## config.mk

```make
export PLATFORM = ihp-sg13g2
export DESIGN_NAME = conv_channel_accumulator
export DESIGN_NICKNAME = d
export VERILOG_FILES = /design/src/rtl/conv_channel_accumulator.sv
export SDC_FILE = /design/constraint.sdc
export NUM_CORES = 1
export LEC_CHECK = 0
export BUFFER_PORTS_ARGS = -buffer_cell sg13g2_buf_2
export CAP_MARGIN = 20
export CORE_ASPECT_RATIO = 0.7
export CORE_MARGIN = 20
export CORE_UTILIZATION = 51
export CTS_CLUSTER_DIAMETER = 200
export DETAILED_ROUTE_END_ITERATION = 10
export PLACE_DENSITY = 0.74
export SLEW_MARGIN = 20
export SYNTH_ARGS = -nofsm -noshare
export SYNTH_HDL_FRONTEND = slang
export SYNTH_SLANG_ARGS = --single-unit
```

## constraint.sdc

```tcl
create_clock -name clk -period 6.7 [get_ports clk]
set_input_delay 0.335 -clock clk [delete_from_list [all_inputs] [get_ports clk]]
set_output_delay 0.335 -clock clk [all_outputs]
set_load 0.02 [all_outputs]
```

## src/rtl/conv_channel_accumulator.sv

```systemverilog
// Per-pixel channel accumulator placed after the 9-tap adder tree: sums IN_CHANNELS
// partial sums plus a filter bias, applies optional ReLU and holds the result for writeback.
module conv_channel_accumulator #(
    parameter int WIDTH       = 32,
    parameter int IN_CHANNELS = 3,
    parameter int OUT_PIXELS  = 16
) (
    input  logic             clk,
    input  logic             rst,
    input  logic             adder_valid,
    input  logic [WIDTH-1:0] din,
    input  logic [WIDTH-1:0] bias,
    input  logic             relu_en,
    input  logic             out_ready,
    output logic             out_valid,
    output logic [WIDTH-1:0] dout,
    output logic             out_last,
    output logic             in_ready,
    output logic             overrun
);

    localparam int CW = (IN_CHANNELS > 1) ? $clog2(IN_CHANNELS) : 1;
    localparam int PW = (OUT_PIXELS > 1) ? $clog2(OUT_PIXELS) : 1;
    localparam logic [CW-1:0] C_LAST = CW'(IN_CHANNELS - 1);
    localparam logic [PW-1:0] P_LAST = PW'(OUT_PIXELS - 1);

    typedef enum logic {
        S_IDLE  = 1'b0,
        S_ACCUM = 1'b1
    } state_t;

    state_t           r_state;
    state_t           w_state_next;
    logic [CW-1:0]    r_count;
    logic [WIDTH-1:0] r_acc;
    logic [PW-1:0]    r_pix;
    logic             r_out_valid;
    logic [WIDTH-1:0] r_dout;
    logic             r_out_last;
    logic             r_overrun;

    logic             w_first;
    logic             w_last;
    logic             w_done;
    logic             w_can_load;
    logic             w_clip;
    logic [WIDTH-1:0] w_sum;
    logic [WIDTH-1:0] w_result;

    // State register; r_state is IDLE exactly when r_count is zero.
    always_ff @(posedge clk) begin
        if (rst) begin
            r_state <= S_IDLE;
        end else begin
            r_state <= w_state_next;
        end
    end

    always_comb begin
        w_state_next = r_state;
        if (adder_valid) begin
            if (r_count == C_LAST) begin
                w_state_next = S_IDLE;
            end else begin
                w_state_next = S_ACCUM;
            end
        end
    end

    always_comb begin
        w_first    = (r_state == S_IDLE);
        w_last     = (r_count == C_LAST);
        w_done     = adder_valid && w_last;
        w_can_load = !r_out_valid || out_ready;
    end

    assign w_sum  = (w_first ? bias : r_acc) + din;
    assign w_clip = relu_en && w_sum[WIDTH-1];

    genvar gi;
    generate
        for (gi = 0; gi < WIDTH; gi++) begin : g_relu
            assign w_result[gi] = w_sum[gi] & ~w_clip;
        end
    endgenerate

    always_ff @(posedge clk) begin
        if (rst) begin
            r_count <= '0;
            r_acc   <= '0;
        end else if (adder_valid) begin
            r_count <= w_last ? '0 : r_count + 1'b1;
            r_acc   <= w_sum;
        end
    end

    always_ff @(posedge clk) begin
        if (rst) begin
            r_pix <= '0;
        end else if (w_done) begin
            r_pix <= (r_pix == P_LAST) ? '0 : r_pix + 1'b1;
        end
    end

    // A completed result that finds the register full and stalled is dropped, not queued.
    always_ff @(posedge clk) begin
        if (rst) begin
            r_out_valid <= 1'b0;
            r_dout      <= '0;
            r_out_last  <= 1'b0;
            r_overrun   <= 1'b0;
        end else begin
            if (w_done && w_can_load) begin
                r_out_valid <= 1'b1;
                r_dout      <= w_result;
                r_out_last  <= (r_pix == P_LAST);
            end else if (r_out_valid && out_ready) begin
                r_out_valid <= 1'b0;
            end
            if (w_done && !w_can_load) begin
                r_overrun <= 1'b1;
            end
        end
    end

    assign out_valid = r_out_valid;
    assign dout      = r_dout;
    assign out_last  = r_out_last;
    assign overrun   = r_overrun;
    assign in_ready  = !r_out_valid || out_ready;

endmodule

```

==> After elaboration in Yosys (flattened, before gate mapping) <==
Cells that the tools add are included.
{ "classes": {"eq_ne": 2, "n_mux": 6, "n_addsub": 3, "n_bitwise": 33, "reduce_logical": 9} }
{ "ops": {"columns": ["cell", "n"], "rows": [
  ["adder 32 bit", 1],
  ["AND 1 bit", 32],
  ["two-way mux 32 bit", 1],
  ["logical AND 1 bit", 5],
  ["adder 4 x 1 -> 4 bit, second input constant", 1],
  ["equality test 4 bit, second input constant", 1],
  ["two-way mux 4 bit", 1],
  ["two-way mux 1 bit", 3],
  ["adder 2 x 1 -> 2 bit, second input constant", 1],
  ["equality test 2 bit, second input constant", 1],
  ["logical NOT 1 bit", 2],
  ["two-way mux 2 bit", 1],
  ["nonzero test 2 bit", 1],
  ["logical OR 1 bit", 1],
  ["NOT 1 bit", 1]
]} }
{ "word_totals": {"output_inout_bits": 36, "reg_bits": 74} }

==> Depth between registers and ports, before layout <==
{ "logic_depth": {"ltp_word": 5, "ltp_mapped": 19} }

==> Worst setup path before layout <==
Ideal clock, no wire load.
{ "synth_timing": {"path_type": "reg-to-reg", "startpoint": "register r_state", "endpoint": "register r_dout[27], in the netlist dout[27]", "path_stages_with_launch": 19, "t_required_ps": 6572, "setup_ps": 128, "synth_period_minus_slack_ps": 2360, "path_slack_ps": 4340, "arrival_time_ps": 2232, "path_cell_list": "dfrbpq_1 buf_16 buf_4 mux2_1 buf_2 nor2_1 nor4_1 or4_1 buf_1 and3_1 a221oi_1 a21oi_2 o21ai_1 buf_2 mux2_1 nand3_1 buf_4 buf_16 o21ai_1"} }
{ "synth_between": {"elab_chain_cells": 5} }
{ "synth_lines": {"columns": ["item", "line", "rtl"], "rows": [
  ["start, declared", "32", "state_t r_state;"],
  ["start signal, assigned", "55", "r_state <= w_state_next;"],
  ["two-way mux 32 bit *", "77", "assign w_sum = (w_first ? bias : r_acc) + din;"],
  ["adder 32 bit *", "77", null],
  ["logical AND 1 bit", "78", "assign w_clip = relu_en && w_sum[WIDTH-1];"],
  ["NOT 1 bit", "83", "assign w_result[gi] = w_sum[gi] & ~w_clip;"],
  ["AND 1 bit *", "83", null],
  ["end signal, assigned", "115", "r_dout <= w_result;"],
  ["end, declared", "38", "logic [WIDTH-1:0] r_dout;"]
]} }
Every way passes the cells marked *; elsewhere a longest branch is shown, timed or not.
A chain may end at the register's enable or synchronous reset.

==> Final worst setup path <==
{ "layout_timing": {"startpoint": "register r_state", "endpoint": "register r_dout[11], in the netlist dout[11]"} }
The elaborated chain is that of the path after synthesis.

==> results by group <==
STA
  • Fmax: 282 MHz
  • Fin crit period: 3540 ps
  • RSZ-0062 raised after global routing: false
  • Slew Limit Headroom: 0.817
  • Pins Over Slew Limit: 0
  • Crit share post-route: 0.529
  • Hold Fails Final Rpt: 0
  • Setup violators final: 0
  • Clock skew: 5.49 ps
  • Fin Setup TNS: 0 ps
  • Measured slew at the worst slew-check pin: 459 ps
  • Pins over their fanout limit: 1
  • Worst hold slack: 236 ps

Synthesis
  • Synth Area per Inst: 14.1 sq um
  • Synthesis-stage register bit count: 74
  • Post-synthesis sequential area ratio: 0.379
  • Top_reg_cell synth: dfrbpq_1
  • Synth Instances: 678
  • Synth cell count leaders: 79 x nand2_1, 76 x nor2_1, 74 x dfrbpq_1
  • Synth area leader: dfrbpq_1
  • Top post-synthesis cells by area: dfrbpq_1 38%, mux2_1 7.0%, xnor2_1 6.4%, o21ai_1 6.2%, nand2_1 6.0%
  • Top-count cell post-synth: nand2_1
  • Top-area cell type share of the netlist area: 0.379
  • Synth cell types: 32
  • Mapped cell area: 9570 sq um
  • YS warnings: 1

Place
  • Cells after DPL: 848
  • RePlAce Congestion: 0.524
  • Placed wire-length estimate: 17300 um
  • Port Buffers: 104

Global routing
  • Initial antenna violation count: 0
  • Largest net degree at the start of global routing: 17
  • Grt total ovfl: 0
  • Global Route Usage Sum: 0.0905
  • Vias in the first global route: 5264
  • Global-route wire length before repair: 33300 um

Clock network
  • Hold_buf cts: 0
  • Htree depth: 4
  • CTS buffer count: 17
  • # resized after CTS: 0
  • Clock sinks: 74
  • Root Buffer: buf_8
  • Setup Buffers After CTS: 0
  • TritonCTS clock tree: built
  • Clock latency at the later pin of the worst-skew pair: 290 ps
  • Clock tree buffer depth: 2
  • Reg clk slew, reported paths: 30 ps

Outcome
  • Status: complete, but fails checks
  • Failing checks: max-fanout violations

Flow run
  • Max Cap Violations: 0

Floorplanning
  • Ports: 105
  • DIE HEIGHT: 155 um
  • Die X: 204 um
  • Core area: 17900 sq um
  • Cell Rows: 29
  • Die area: 31500 sq um
  • Tap Cells: 0
  • Initial core utilization: 0.535

Setup path
  • Slowest stage delay, CP: 310 ps
  • Crit path max-delay cell type: a221oi_1
  • WP data arrival: 3700 ps
  • Reg2Reg Depth: 16
  • Largest delay share family, worst path: compound AO/OA/AOI/OAI gates
  • Critical path class: reg2reg
  • CP endpoint kind: register
  • Worst Path Required: 6860 ps
  • Crit-path most repeated cell: buf_1
  • Worst reg2reg setup slack: 3160 ps
  • Reg-to-Reg End: dout[11]
  • Setup crit end: dout[11]
  • Buf+Inv Stages, Crit Path: 4
  • WP depth: 16
  • CP Cell Sequence: buf_1 -> buf_1 -> mux2_1 -> xnor2_1 -> nor2_1 -> a221oi_1 -> a21o_1 -> nand3_1 -> a221oi_1 -> a21oi_2 -> o21ai_1 -> mux2_1 -> nand3_1 -> buf_1 -> buf_1 -> o21ai_1
  • Critical path launch point: r_state
  • CP startpoint kind: register
  • Crit-path max FO: 8
  • Reg-to-reg startpoint: r_state

Detailed routing
  • Drt initial violations: 259
  • Vias/cell: 5.88
  • Routed wl Metal4: 712 um
  • Final WL: 21000 um
  • DRC: 0
  • DR pass1 iterations: 4
  • Mean routed wirelength per cell: 24.2 um
  • Vias post-DR: 5118
  • WL Metal2: 10300 um
  • Metal3 routed WL: 10000 um
  • Antenna viol nets, final: 0

Final layout
  • Layout Cells excl Fill: 871
  • Area growth syn-to-layout: 21.9%
  • Fraction of layout cells with a size suffix above 1: 0.141
  • Final #Nets: 936
  • Antenna diodes: 0

Power and ir drop
  • VDD IR max: 3020 uV
  • Pleak: 0.453 uW
  • Pwr dens: 122 nW/um^2

Hold path
  • Worst Hold Class: in2reg
-- per-stage QoR --
stage               power (uW)   util  setup WS (ps)  cell area [sq um]
floorplan                  846      -           4340              10100
global placement           900  0.608           3410              10900
detailed placement         908  0.608           3180              10900
CTS                       1430  0.652           3170              11700
global route              1480  0.652           2820              11700
finish                    1420  0.652           3160              11700
-- area by class of cell --
class,instances,area [sq um]
fillers,934,6230
multi-input cells,533,5370
flip-flops and latches,74,3630
repair buffers,140,1200
clock buffers,17,749
tie cells,74,537
inverters,27,147
clock inverters,6,32.7
-- sequential cells by signal (all words and copies together) (netlist names) --
register / count
r_state: 1
out_last: 1
r_count: 2
out_valid: 1
overrun: 1
r_acc: 32
dout: 32
r_pix: 4
-- metal layers --
layer,share of wire,up-vias,GRT usage
Metal1,-,2676,-
Metal4,0.034,2,0.00156
Metal5,0.0016,-,0
Metal2,0.49,2299,0.212
Metal3,0.48,141,0.155
-- power by group --
group / total [uW] / internal, uW / switching (uW)
sequential: 648 / 636 / 12.1
clock: 511 / 359 / 152
combinational: 260 / 106 / 154
total: 1420 / 1100 / 318
-- placed cells by master (no fill, tap or decap) --
cell type / count
a21o_1: 15
a21oi_1: 63
a21oi_2: 1
a221oi_1: 7
a22oi_1: 7
and2_1: 14
and3_1: 2
and3_2: 1
and4_1: 1
buf_1: 36
buf_16: 16
buf_2: 104
buf_8: 1
dfrbpq_1: 74
inv_1: 33
mux2_1: 37
nand2_1: 79
nand2b_1: 11
nand3_1: 40
nand3b_1: 4
nand4_1: 7
nor2_1: 76
nor2b_1: 11
nor3_1: 14
nor4_1: 7
o21ai_1: 65
or2_1: 12
or3_1: 5
or4_1: 1
tiehi: 74
xnor2_1: 42
xor2_1: 11
-- worst min-delay path by stage --
stage / cells past startpoint / startpoint / end / slack [ps]
6_report: 2 / rst / r_acc[19] / 240
4_1_cts: 2 / rst / r_acc[19] / 220
3_3_place_gp: 2 / overrun / overrun / 270
3_5_place_dp: 2 / dout[9] / dout[9] / 280
5_1_grt: 2 / rst / r_acc[19] / 230
2_1_floorplan: 2 / r_acc[24] / r_acc[24] / 270
-- cells by family after synthesis --
group                  count (synthesis)  synth area share
multiplexers                          37            0.0702
flip-flops                            74             0.379
XOR/XNOR                              53            0.0804
AO/OA/AOI/OAI                        158             0.161
other                                  1          0.000759
buffers and inverters                 70            0.0592
AND/OR/NAND/NOR                      285             0.249
(Power assumes the default switching activity.)
